===== config.mk =====
export PLATFORM = ihp-sg13g2
export DESIGN_NAME = uart_csr_bank
export DESIGN_NICKNAME = d
export VERILOG_FILES = /design/src/rtl/uart_csr_pkg.sv /design/src/rtl/uart_csr_chan.sv /design/src/rtl/uart_csr_bank.sv
export SDC_FILE = /design/constraint.sdc
export NUM_CORES = 1
export LEC_CHECK = 0
export BUFFER_PORTS_ARGS = -buffer_cell sg13g2_buf_2
export CAP_MARGIN = 0
export CORE_AREA = 20 20 235 195
export CTS_BUF_LIST = sg13g2_buf_8
export DETAILED_ROUTE_END_ITERATION = 7
export DIE_AREA = 0 0 255 215
export PLACE_DENSITY = 0.69
export SETUP_SLACK_MARGIN = 0.05
export SLEW_MARGIN = 25
export SYNTH_ARGS = -nofsm -noshare
export SYNTH_HDL_FRONTEND = slang
export SYNTH_SLANG_ARGS = --single-unit

===== constraint.sdc =====
create_clock -name clk -period 1.7 [get_ports clk]
set_input_delay 0.34 -clock clk [delete_from_list [all_inputs] [get_ports clk]]
set_output_delay 0.34 -clock clk [all_outputs]
set_load 0.01 [all_outputs]

===== src/rtl/uart_csr_pkg.sv =====
// Shared definitions for the multi-channel UART CSR bank: control field layout,
// per-channel register offsets, STATUS/IRQ_EN bit positions and global addresses.
package uart_csr_pkg;

  typedef struct packed {
    logic loopback;
    logic two_stop;
    logic parity_odd;
    logic parity_en;
    logic rx_en;
    logic tx_en;
  } ctrl_t;

  // Word offsets inside a channel's 16-byte window (byte address bits [3:2])
  localparam logic [1:0] OFF_BAUD   = 2'd0;
  localparam logic [1:0] OFF_CTRL   = 2'd1;
  localparam logic [1:0] OFF_STATUS = 2'd2;
  localparam logic [1:0] OFF_IRQ_EN = 2'd3;

  // STATUS bit positions
  localparam int ST_BUSY    = 0;
  localparam int ST_FREE    = 1;
  localparam int ST_PERR    = 2;
  localparam int ST_DONE    = 3;
  localparam int ST_CNT_LSB = 8;
  localparam int ST_CNT_CLR = 31;

  // IRQ_EN bit positions
  localparam int IE_PERR = 0;
  localparam int IE_DONE = 1;

  // Global register word addresses (byte address bits [7:2])
  localparam logic [5:0] GADDR_ID   = 6'h3C;
  localparam logic [5:0] GADDR_PEND = 6'h3D;

  localparam logic [15:0] ID_VAL = 16'h0A27;

endpackage


===== src/rtl/uart_csr_chan.sv =====
// One UART channel's register set: baud divisor, control, sticky error/done
// flags, saturating parity-error counter, interrupt enables and registered irq.
module uart_csr_chan
  import uart_csr_pkg::*;
#(
  parameter int BAUD_W   = 16,
  parameter int BAUD_RST = 54
) (
  input  logic              clk,
  input  logic              rst_n,
  input  logic              wr_en,
  input  logic [1:0]        off,
  input  logic [31:0]       wdata,
  input  logic              parity_error,
  input  logic              busy,
  input  logic              free,
  output logic [31:0]       rdata,
  output logic [BAUD_W-1:0] baud_div,
  output logic [5:0]        ctrl,
  output logic              irq
);

  logic [BAUD_W-1:0] baud_r;
  ctrl_t             ctrl_r;
  logic [1:0]        irq_en_r;
  logic              perr_r;
  logic              done_r;
  logic [7:0]        cnt_r;
  logic              busy_q_r;
  logic              irq_r;

  logic              st_wr_s;
  logic              cnt_clr_s;
  logic              busy_fall_s;
  logic              perr_nxt_s;
  logic              done_nxt_s;
  logic [7:0]        cnt_nxt_s;
  logic              unused_s;

  assign st_wr_s     = wr_en & (off == OFF_STATUS);
  assign cnt_clr_s   = st_wr_s & wdata[ST_CNT_CLR];
  assign busy_fall_s = busy_q_r & ~busy;
  assign unused_s    = ^wdata;

  // Next state of sticky flags and counter; a hardware event beats a same-cycle clear
  always_comb begin
    perr_nxt_s = perr_r;
    done_nxt_s = done_r;
    cnt_nxt_s  = cnt_r;
    if (parity_error) begin
      perr_nxt_s = 1'b1;
    end else if (st_wr_s && wdata[ST_PERR]) begin
      perr_nxt_s = 1'b0;
    end else begin
      perr_nxt_s = perr_r;
    end
    if (busy_fall_s) begin
      done_nxt_s = 1'b1;
    end else if (st_wr_s && wdata[ST_DONE]) begin
      done_nxt_s = 1'b0;
    end else begin
      done_nxt_s = done_r;
    end
    if (parity_error) begin
      if (cnt_clr_s) begin
        cnt_nxt_s = 8'd1;
      end else if (cnt_r == 8'hFF) begin
        cnt_nxt_s = cnt_r;
      end else begin
        cnt_nxt_s = cnt_r + 8'd1;
      end
    end else if (cnt_clr_s) begin
      cnt_nxt_s = 8'd0;
    end else begin
      cnt_nxt_s = cnt_r;
    end
  end

  // Register file, busy history and interrupt output
  always_ff @(posedge clk or negedge rst_n) begin
    if (!rst_n) begin
      baud_r   <= BAUD_W'(BAUD_RST);
      ctrl_r   <= '0;
      irq_en_r <= 2'd0;
      perr_r   <= 1'b0;
      done_r   <= 1'b0;
      cnt_r    <= 8'd0;
      busy_q_r <= 1'b0;
      irq_r    <= 1'b0;
    end else begin
      if (wr_en && (off == OFF_BAUD)) begin
        baud_r <= wdata[BAUD_W-1:0];
      end
      if (wr_en && (off == OFF_CTRL)) begin
        ctrl_r <= ctrl_t'(wdata[5:0]);
      end
      if (wr_en && (off == OFF_IRQ_EN)) begin
        irq_en_r <= wdata[1:0];
      end
      perr_r   <= perr_nxt_s;
      done_r   <= done_nxt_s;
      cnt_r    <= cnt_nxt_s;
      busy_q_r <= busy;
      irq_r    <= (perr_r & irq_en_r[IE_PERR]) | (done_r & irq_en_r[IE_DONE]);
    end
  end

  // Read view of the selected register from current (pre-update) state
  always_comb begin
    case (off)
      OFF_BAUD:   rdata = 32'(baud_r);
      OFF_CTRL:   rdata = {26'd0, ctrl_r};
      OFF_STATUS: rdata = {16'd0, cnt_r, 4'd0, done_r, perr_r, free, busy};
      OFF_IRQ_EN: rdata = {30'd0, irq_en_r};
      default:    rdata = 32'd0;
    endcase
  end

  assign baud_div = baud_r;
  assign ctrl     = ctrl_r;
  assign irq      = irq_r;

endmodule


===== src/rtl/uart_csr_bank.sv =====
// Multi-channel UART CSR bank: address decode, read mux and single-outstanding
// response register in front of NUM_CH uart_csr_chan instances.
module uart_csr_bank
  import uart_csr_pkg::*;
#(
  parameter int NUM_CH   = 4,
  parameter int ADDR_W   = 8,
  parameter int DATA_W   = 32,
  parameter int BAUD_W   = 16,
  parameter int BAUD_RST = 54
) (
  input  logic                     clk,
  input  logic                     rst_n,
  input  logic                     req_valid,
  output logic                     req_ready,
  input  logic                     req_write,
  input  logic [ADDR_W-1:0]        req_addr,
  input  logic [DATA_W-1:0]        req_wdata,
  output logic                     rsp_valid,
  input  logic                     rsp_ready,
  output logic [DATA_W-1:0]        rsp_rdata,
  output logic                     rsp_error,
  output logic [NUM_CH*BAUD_W-1:0] baud_div,
  output logic [NUM_CH*6-1:0]      ctrl,
  input  logic [NUM_CH-1:0]        parity_error,
  input  logic [NUM_CH-1:0]        busy,
  input  logic [NUM_CH-1:0]        free,
  output logic [NUM_CH-1:0]        irq,
  output logic                     irq_any
);

  logic              rsp_valid_r;
  logic [31:0]       rsp_rdata_r;
  logic              rsp_error_r;

  logic              accept_s;
  logic              hi_zero_s;
  logic [3:0]        chan_idx_s;
  logic [1:0]        off_s;
  logic              chan_hit_s;
  logic              glob_s;
  logic [NUM_CH-1:0] chan_wr_s;
  logic [31:0]       chan_rdata_s [NUM_CH];
  logic [31:0]       rdata_s;
  logic              error_s;
  logic              unused_s;

  assign accept_s   = req_valid & ~rsp_valid_r;
  assign hi_zero_s  = ((req_addr >> 8) == '0);
  assign chan_idx_s = req_addr[7:4];
  assign off_s      = req_addr[3:2];
  assign chan_hit_s = hi_zero_s & (chan_idx_s < 4'(NUM_CH));
  assign glob_s     = hi_zero_s & ((req_addr[7:2] == GADDR_ID) | (req_addr[7:2] == GADDR_PEND));
  assign unused_s   = ^req_addr[1:0];

  for (genvar c = 0; c < NUM_CH; c++) begin : g_chan
    assign chan_wr_s[c] = accept_s & req_write & chan_hit_s & (chan_idx_s == 4'(c));

    uart_csr_chan #(
      .BAUD_W   (BAUD_W),
      .BAUD_RST (BAUD_RST)
    ) u_chan (
      .clk          (clk),
      .rst_n        (rst_n),
      .wr_en        (chan_wr_s[c]),
      .off          (off_s),
      .wdata        (req_wdata),
      .parity_error (parity_error[c]),
      .busy         (busy[c]),
      .free         (free[c]),
      .rdata        (chan_rdata_s[c]),
      .baud_div     (baud_div[c*BAUD_W +: BAUD_W]),
      .ctrl         (ctrl[c*6 +: 6]),
      .irq          (irq[c])
    );
  end

  // Read mux and unmapped-address detection
  always_comb begin
    rdata_s = 32'd0;
    error_s = 1'b0;
    if (chan_hit_s) begin
      for (int c = 0; c < NUM_CH; c++) begin
        rdata_s = rdata_s | ((chan_idx_s == 4'(c)) ? chan_rdata_s[c] : 32'd0);
      end
    end else if (glob_s) begin
      if (req_addr[7:2] == GADDR_ID) begin
        rdata_s = {ID_VAL, 12'd0, 4'(NUM_CH)};
      end else begin
        rdata_s = 32'(irq);
      end
    end else begin
      error_s = 1'b1;
    end
  end

  // Response register: load on accept, hold until consumed
  always_ff @(posedge clk or negedge rst_n) begin
    if (!rst_n) begin
      rsp_valid_r <= 1'b0;
      rsp_rdata_r <= 32'd0;
      rsp_error_r <= 1'b0;
    end else if (accept_s) begin
      rsp_valid_r <= 1'b1;
      rsp_rdata_r <= (req_write | error_s) ? 32'd0 : rdata_s;
      rsp_error_r <= error_s;
    end else if (rsp_ready) begin
      rsp_valid_r <= 1'b0;
      rsp_rdata_r <= 32'd0;
      rsp_error_r <= 1'b0;
    end
  end

  assign req_ready = ~rsp_valid_r;
  assign rsp_valid = rsp_valid_r;
  assign rsp_rdata = rsp_rdata_r;
  assign rsp_error = rsp_error_r;
  assign irq_any   = |irq;

endmodule

==> impl_results.md, run 1 <==
* Status: finished with violations
* Violations in the final reports: fanout limit
* Mapped Area at 14530 sq um
* Final Power at 10.34 mW
* Leakage Power at 1309 nW
* Global-route wire length before repair at 49850 microns
* Critical R2R Launch: rsp_valid
* Crit path capture: g_chan[3].u_chan.cnt_r[0]
* Cells after Synth at 706
* Skew final at 0.009589 ns
* Slowest stage cell on the critical path: nand4_1
* CP startpoint kind: flip-flop
* Clock slew at reported path FFs at 0.03 ns
* Total CTS buffers at 49
* Core Region at 36500 sq um
* Post-synthesis average cell area at 20.59 sq um
* Vias/cell at 6.376
* Cell area power density at 596.0 nW/um^2
* WHS at 0.1351 ns
* H-tree depth at 5
* DRT iter0 DRCs at 235
* Top FF cell, synth: dfrbpq_1
* RSZ-0062 raised after global routing: false
* F_max at 716.6 MHz
* Grt ovf at 0
* Largest net degree at the start of global routing at 17
* Max-fanout violation count at 1
* MaxCap Viol Count at 0
* Yosys reg bits at 163
* Seq/Total Area, Yosys at 54.95%
* DP HPWL at 27770 microns
* Worst slew margin at 86.35%
* Largest fanout on the critical path at 5
* Clock latency on the worst-skew pair at 0.31 ns
* CTS tree: built
* Arrival time at the worst endpoint at 1.59 ns
* Remaining DRCs at 0
* Root Buffer: buf_8
* Initial antenna violation count at 0
* WS Path Type: reg2reg
* Global router's overall resource usage at 8.284%
* RR Endpoint: g_chan[3].u_chan.cnt_r[0]
* Final hold vios at 0
* Layout cell share with drive strength beyond 1 at 25.64%
* Critical Path RT at 1.89 ns
* Count of cell types in the netlist at 34
* Postcts setup bufs at 0
* Vias in the first global route at 6317
* CP endpoint kind: flip-flop
* Final Max Slew Viols at 0
* Commonest cells after routing, fill and taps aside: 170 x buf_2, 163 x dfrbpq_1, 106 x mux2_1
* Deepest clock path buffer count at 3
* WL final at 34620 microns
* Crit share post-route at 82.09%
* DR pass1 iterations at 5
* Routed len/inst at 36.98 microns
* Synth Warn # at 1
* Die Span Y at 215 microns
* Detail Route Antenna Nets at 0
* Vias post-DR at 5968
* Setup TNS at 0 ns
* Flop2flop setup slack at 0.30 ns
* Worst setup path startpoint: rsp_valid
* Fin util at 47.52%
* Gates resized, CTS repair at 0
* # diodes at 0
* Hold crit path type: in2reg
* Die Span X at 255 microns
* RePlAce Congestion at 0.5443
* Cell row count at 45
* Commonest non-fill, non-tap cell in the layout: buf_2
* P&R area growth vs syn at 19.33%
* Die footprint at 54830 sq um
* CTS Hold Buffers Added at 0
* CP peak stage delay at 0.35 ns
* Pre-CTS setup slack at 0.1155 ns
* Hold Path Depth at 1
* Initial Util at 39.82%
* Tmin final at 1.395 ns
* NumNets Final at 992
* Final setup margin at 0.3045 ns
* Reg2Reg Depth at 6
* Least-Margin Pin Slew at 0.3424 ns
* Peak supply drop at 7.891 mV
* Tap cells at 0
* # setup viols final at 0
* IO buf count at 157
* IO Count at 185
* CP cell instances: nor2b_1 -> nand4_1 -> nor2_2 -> buf_1 -> nand2_1 -> nand3_1
* # fillers at 2089
* CTS Sinks at 163
[Yosys cell counts, types with 4 or more instances]
cell type | n | area share [%]
o21ai_1 | 46 | 2.9
nand3b_1 | 4 | 0.35
a221oi_1 | 6 | 0.60
mux4_1 | 23 | 6.0
xnor2_1 | 6 | 0.60
nor2_1 | 43 | 2.1
nand3_1 | 14 | 0.87
inv_1 | 40 | 1.5
and4_1 | 8 | 0.80
xor2_1 | 9 | 0.90
nand2b_1 | 8 | 0.50
nor2_2 | 9 | 0.67
nor3_1 | 11 | 0.69
nand4_1 | 7 | 0.52
mux2_1 | 106 | 13
buf_2 | 12 | 0.75
dfrbpq_1 | 163 | 55
nor2b_1 | 13 | 0.81
a22oi_1 | 30 | 2.2
buf_1 | 51 | 2.5
and3_1 | 6 | 0.52
or2_1 | 7 | 0.44
nand2_1 | 37 | 1.8
and2_1 | 13 | 0.81
a21oi_1 | 19 | 1.2
[layout make-up]
class | instances | area (sq um) | share of cell area [%]
sequential | 163 | 7985 | 46.05
multi-input combinational | 433 | 5730 | 33.04
timing repair buffer | 238 | 2165 | 12.48
clock buffer | 49 | 1156 | 6.665
inverter | 40 | 217.7 | 1.255
tie | 10 | 72.58 | 0.4185
clock inverter | 3 | 16.33 | 0.09416
[where the power goes]
group | internal, mW | switching (mW) | total [mW]
Sequential | 5.74 | 0.306 | 6.04
Combinational | 0.533 | 0.493 | 1.03
Clock | 2.11 | 1.15 | 3.27
[worst min path at each step]
stage	from	endpoint
6_report	busy[0]	g_chan[0].u_chan.busy_q_r
2_1_floorplan	g_chan[0].u_chan.busy_q_r	g_chan[0].u_chan.done_r
5_1_grt	busy[0]	g_chan[0].u_chan.busy_q_r
4_1_cts	busy[0]	g_chan[0].u_chan.busy_q_r
3_5_place_dp	g_chan[0].u_chan.busy_q_r	g_chan[0].u_chan.done_r
3_3_place_gp	g_chan[2].u_chan.busy_q_r	g_chan[2].u_chan.done_r
[cell families (layout without fill, tap and decap cells)]
group / Yosys count / after routing / synth area share (%)
DFF: 163 / 163 / 54.95
muxes: 129 / 129 / 19.26
xor gates and xnor gates: 15 / 15 / 1.498
and+or+nand+nor: 186 / 186 / 11.59
other: 1 / 10 / 0.04994
buffers and inverters: 109 / 330 / 5.581
AOI/OAI and AO/OA: 103 / 103 / 7.071
[metrics by stage]
step,cell area [sq um],std cells
detailed placement,16170,884
floorplan,14600,715
global placement,16170,884
global route,17340,936
CTS,17340,936
finish,17340,936
[layer usage]
layer	share of wire [%]	routed length [microns]	track usage, %
Metal3	50	17220	14.81
Metal5	0	0	0
Metal2	48	16730	18.73
Metal4	1.9	661	0
[flip-flops by register name (all words and copies together), names as in the netlist]
signal / cells
g_chan.u_chan.irq: 4
rsp_rdata: 17
g_chan.u_chan.ctrl: 24
g_chan.u_chan.busy_q_r: 4
rsp_error: 1
g_chan.u_chan.cnt_r: 32
g_chan.u_chan.baud_div: 64
g_chan.u_chan.done_r: 4
g_chan.u_chan.irq_en_r: 8
rsp_valid: 1
g_chan.u_chan.perr_r: 4
[critical path: cells and delay by family, from the launching register on]
| kind | cells | cell delay [ns] |
|---|---|---|
| flops | 1 | 0.23 |
| simple gates | 5 | 0.89 |
| buf+inv | 1 | 0.18 |
No activity file was read; power rests on OpenSTA's default activity.
==> run 2, diff against run 1 <==
Clock period 1.7 ns to 1.3 ns, I/O delays scaled along.
==> run 2 against run 1 <==
  * The flow still finishes with violations (fanout limit)
  * Final cell count increased by 3.1%
  * Sequential power increased by 31%
  * Global-route usage rose by 0.097 points
==> impl_results.md, run 2 (synthesis gave the netlist of run 1 again) <==
* Critical Path RT at 1.48 ns
* P&R area growth vs syn at 22.63%
* Most Used Layer, Global Route: Metal2
* MaxCap Viol Count at 0
* Final Power at 13.57 mW
* Final hold vios at 0
* Max-fanout violation count at 1
* Grt ovf at 0
* Setup TNS at 0 ns
* CTS Hold Buffers Added at 0
* Die Span X at 255 microns
* Skew final at 0.007607 ns
* RePlAce Congestion at 0.5427
* # setup viols final at 0
* CP startpoint kind: flip-flop
* Metal3 Resource Use GR at 14.92%
* # fillers at 2057
* Layout cell share with drive strength beyond 1 at 28.70%
* Cell area power density at 761.5 nW/um^2
* Worst setup path startpoint: rsp_valid
* Post-route insts no fill at 965
* Arrival time at the worst endpoint at 1.37 ns
* Initial antenna violation count at 0
* Hold crit path type: in2reg
* Peak supply drop at 17.61 mV
* DR pass1 iterations at 4
* RSZ-0062 raised after global routing: true
* Worst slew margin at 90.92%
* Vias/cell at 6.281
* IO buf count at 157
* Critical R2R Launch: rsp_valid
* DP Cell Count at 909
* Clock slew at reported path FFs at 0.02 ns
* WS Path Type: reg2reg
* Remaining DRCs at 0
* Final Max Slew Viols at 0
* Violations in the final reports: fanout limit
* Root Buffer: buf_8
* Deepest clock path buffer count at 3
* GR Layer Usage Metal4 at 0.008087%
* Global router's overall resource usage at 8.381%
* CTS tree: built
* DRT iter0 DRCs at 300
* # diodes at 0
* Total CTS buffers at 49
* WL final at 35070 microns
* DP HPWL at 28010 microns
* Status: finished with violations
* Leakage Power at 1290 nW
* Initial Util at 39.82%
* Core Region at 36500 sq um
* Max FFs per register at 64
* Tmin final at 1.191 ns
* Global-route wire length before repair at 50590 microns
* Routing usage on Metal2 at 19.02%
* Cell row count at 45
* NumNets Final at 1021
* Routed len/inst at 36.34 microns
* CTS Sinks at 163
* Die footprint at 54830 sq um
* Commonest cells after routing, fill and taps aside: 187 x buf_2, 162 x dfrbpq_1, 106 x mux2_1
* Die Span Y at 215 microns
* Crit share post-route at 91.64%
* F_max at 839.4 MHz
* IO Count at 185
* CP endpoint kind: flip-flop
* Clock latency on the worst-skew pair at 0.30 ns
* Detail Route Antenna Nets at 0
* Commonest non-fill, non-tap cell in the layout: buf_2
* Fin util at 48.83%
* Min-delay src: busy[1]
* Least-Margin Pin Slew at 0.2277 ns
* Vias post-DR at 6061
* H-tree depth at 5
* Tap cells at 0
* Vias in the first global route at 6484
* Largest fanout on the critical path at 7
* Largest net degree at the start of global routing at 17
==> run 2: layer usage <==
layer / wire length [microns] / vias up
Metal1: - / 3133
Metal2: 17020 / 2787
Metal3: 17160 / 137
Metal4: 834 / 4
Metal5: 57 / -
==> run 2: power by group <==
group | internal, mW | total, mW | switching, mW
logic | 0.728 | 1.37 | 0.646
registers | 7.51 | 7.92 | 0.410
clock network | 2.76 | 4.28 | 1.52
total | 11.0 | 13.6 | 2.57
==> run 2: timing repair <==
action | CTS | global route
setup endpoints to repair | 4 | 18
setup buffers | 0 | 4
pin swaps | 2 | 3
resized for setup | 2 | 2
==> run 2: path summary, 6_finish.rpt <==
path	end	slack, ns	cells past startpoint
worst min-delay path	g_chan[1].u_chan.busy_q_r	0.06	1
worst max register to register	g_chan[0].u_chan.baud_div[14]	0.11	7
min in group asynchronous	g_chan[0].u_chan.baud_div[8]	0.22	1
worst max-delay path	g_chan[0].u_chan.baud_div[14]	0.11	7
max in group asynchronous	g_chan[0].u_chan.baud_div[5]	0.65	3
worst min register to register	g_chan[2].u_chan.done_r	0.27	2
==> run 2: through the flow <==
| stage | setup slack (ns) | hold slack [ns] | cell area [sq um] |
|---|---|---|---|
| after floorplan | 0.08702 | 0.2594 | 14600 |
| after global placement | -0.02174 | 0.2656 | 16600 |
| after detailed placement | -0.01514 | 0.2642 | 16600 |
| after CTS | 0.05929 | 0.03761 | 17780 |
| after global routing | 0.04027 | 0.03151 | 17820 |
| final | 0.1087 | 0.06327 | 17820 |
==> run 2: critical path: stages, from the launching register on <==
cell      delay, ns
dfrbpq_2       0.22
nand3b_1       0.13
buf_2          0.12
nor4_2         0.16
nand2_2        0.10
buf_4          0.10
buf_4          0.11
mux2_1         0.14
==> run 2: area by class of cell <==
type	count	area [sq um]	share of cell area, %
multi-input combinational	433	5734	32.17
clock inverter	3	16.33	0.09162
clock buffer	49	1156	6.485
sequential	163	7987	44.81
inverter	40	217.7	1.222
timing repair buffer	267	2640	14.81
tie	10	72.58	0.4072
==> run 3, diff against run 2 <==
Settings changed: BUFFER_PORTS_ARGS -buffer_cell sg13g2_buf_2 to not set, DONT_BUFFER_PORTS set to 1, HOLD_SLACK_MARGIN set to 0.03, PLACE_DENSITY 0.69 to 0.63.
==> run 3 against run 2 <==
  * The run still ends with fanout limit unresolved
  * Global-route usage hardly changed
  * Sequential cell count unchanged
  * Sequential share of layout area increased by 5.1 points
  * Largest power group unchanged
  * Highest routed layer unchanged
==> impl_results.md, run 3 (synthesis gave the netlist of run 1 again) <==
* Status: finished with violations
* Violations in the final reports: fanout limit
* Core Region at 36500 sq um
* Die footprint at 54830 sq um
* Slowest stage cell on the critical path: dfrbpq_1
* Detail Route Antenna Nets at 0
* Critical Path RT at 1.48 ns
* Die Span Y at 215 microns
* CP cell instances: nand3b_1 -> nand2b_2 -> buf_1 -> nor2_2 -> buf_8 -> buf_8 -> mux2_1
* CTS tree: built
* WP buf/inv at 3
* RSZ-0062 raised after global routing: false
* # setup viols final at 0
* NumNets Final at 820
* H-tree depth at 5
* Final Power at 13.23 mW
* Crit share post-route at 90.08%
* Vias/cell at 7.386
* Peak supply drop at 15.27 mV
* Cell row count at 45
* Remaining DRCs at 0
* # fillers at 2085
* Clock power share at 32.4%
* Sequential power share at 60.2%
* Psw at 2.397 mW
* Max-fanout violation count at 1
* MaxCap Viol Count at 0
* Int Power at 10.83 mW
* Commonest cells after routing, fill and taps aside: 163 x dfrbpq_1, 106 x mux2_1, 58 x buf_8
* Skew final at 0.007922 ns
* Switching Share at 18.12%
* Final Max Slew Viols at 0
* Number of cells on the critical path at 7
* P&R area growth vs syn at 10.17%
* Leakage Power at 1386 nW
* F_max at 854.0 MHz
* Worst slew margin at 89.03%
* Die Span X at 255 microns
* WS Path Type: reg2reg
* Largest fanout on the critical path at 6
* # diodes at 0
* IO Count at 185
* Hold crit path type: in2reg
* Vias post-DR at 5643
* Final hold vios at 0
* Global router's overall resource usage at 8.342%
* Cell area power density at 826.0 nW/um^2
* CP startpoint kind: flip-flop
* Setup TNS at 0 ns
* Crit path capture: g_chan[2].u_chan.baud_div[13]
* DP HPWL at 26190 microns
* RR Endpoint: g_chan[2].u_chan.baud_div[13]
* Most frequent CP cell: buf_8
* CP peak stage delay at 0.19 ns
* Vias in the first global route at 5877
* RePlAce Congestion at 0.5473
* Deepest clock path buffer count at 3
* Root Buffer: buf_8
* Crit path max-delay family: simple AND/OR/NAND/NOR gates
* WL final at 35230 microns
* Tap cells at 0
* Worst setup path startpoint: rsp_valid
* Comb pwr share at 7.3%
* Initial antenna violation count at 0
* CP endpoint kind: flip-flop
* Grt ovf at 0
* Initial Util at 39.82%
* Largest net degree at the start of global routing at 164
* Clock latency on the worst-skew pair at 0.30 ns
* Routed len/inst at 46.11 microns
* Flop2flop setup slack at 0.13 ns
* Reg2Reg Depth at 7
* DR pass1 iterations at 4
* Tmin final at 1.171 ns
* Max FFs per register at 64
* Total CTS buffers at 49
* Least-Margin Pin Slew at 0.2749 ns
* Global-route wire length before repair at 49990 microns
* Layout cell share with drive strength beyond 1 at 11.39%
* Commonest non-fill, non-tap cell in the layout: dfrbpq_1
* Critical R2R Launch: rsp_valid
* Clock slew at reported path FFs at 0.03 ns
* CTS Sinks at 163
* Arrival time at the worst endpoint at 1.35 ns
* IO buf count at 0
* DRT iter0 DRCs at 369
==> run 3: changes by cell type in the layout (fill, tap and decap cells not counted), sizes merged <==
cell	delta
buf	-218
dlygate4sd3	+17
==> run 3: what timing repair did <==
action                                  in CTS  in global routing
gates resized for setup                      0                  3
hold endpoints to repair                    13                  7
endpoints found under the setup margin       0                 27
setup buffers                                0                  4
hold buffers                                 9                  8
==> run 3: worst min path at each step <==
stage                                    from                      endpoint  slack [ns]  depth (start not counted)
floorplan           g_chan[0].u_chan.busy_q_r       g_chan[0].u_chan.done_r        0.26                          2
global placement    g_chan[0].u_chan.busy_q_r       g_chan[0].u_chan.done_r        0.27                          2
detailed placement  g_chan[3].u_chan.busy_q_r       g_chan[3].u_chan.done_r        0.27                          2
CTS                              req_wdata[4]  g_chan[2].u_chan.baud_div[4]        0.03                          1
global route                  parity_error[1]       g_chan[1].u_chan.perr_r        0.03                          1
finish                           req_wdata[1]  g_chan[2].u_chan.baud_div[1]        0.05                          1
==> run 3: metrics by stage <==
stage | area [sq um] | worst slack, ns | std cells | util, % | hold slack, ns
detailed placement | 14500 | 0.03173 | 691 | 39.73 | 0.2721
CTS | 15820 | 0.08116 | 752 | 43.34 | 0.03006
floorplan | 14600 | 0.08702 | 715 | - | 0.2594
global placement | 14500 | 0.03310 | 691 | 39.73 | 0.2665
global route | 16010 | 0.04232 | 764 | 43.87 | 0.03033
finish | 16010 | 0.1290 | 764 | 43.87 | 0.04519
==> run 3: layer usage <==
metal   track usage, %  vias to the layer above  wire length [microns]  part of all wire [%]
Metal1               -                     2736                      -                     -
Metal2           18.69                     2740                  16660                    47
Metal3           14.62                      160                  17210                    49
Metal4          0.4529                        7                   1248                   3.5
Metal5         0.07530                        -                    110                  0.31
==> run 3: layout make-up <==
class | instances | area [sq um] | share of cell area [%]
sequential | 163 | 7985 | 49.87
multi-input combinational | 433 | 5734 | 35.81
clock buffer | 49 | 1156 | 7.218
timing repair buffer | 66 | 831.0 | 5.190
inverter | 40 | 217.7 | 1.360
tie | 10 | 72.58 | 0.4533
clock inverter | 3 | 16.33 | 0.1020
==> run 3: power by group through the flow <==
stage          Sequential, mW  Combinational (mW)  Clock (mW)
3_5_place_dp             8.03               0.919           0
6_report                 7.97               0.966        4.29
3_3_place_gp             8.00               0.874           0
5_1_grt                  8.04                1.06        4.51
2_1_floorplan            7.80               0.889           0
4_1_cts                  7.98               0.947        4.30
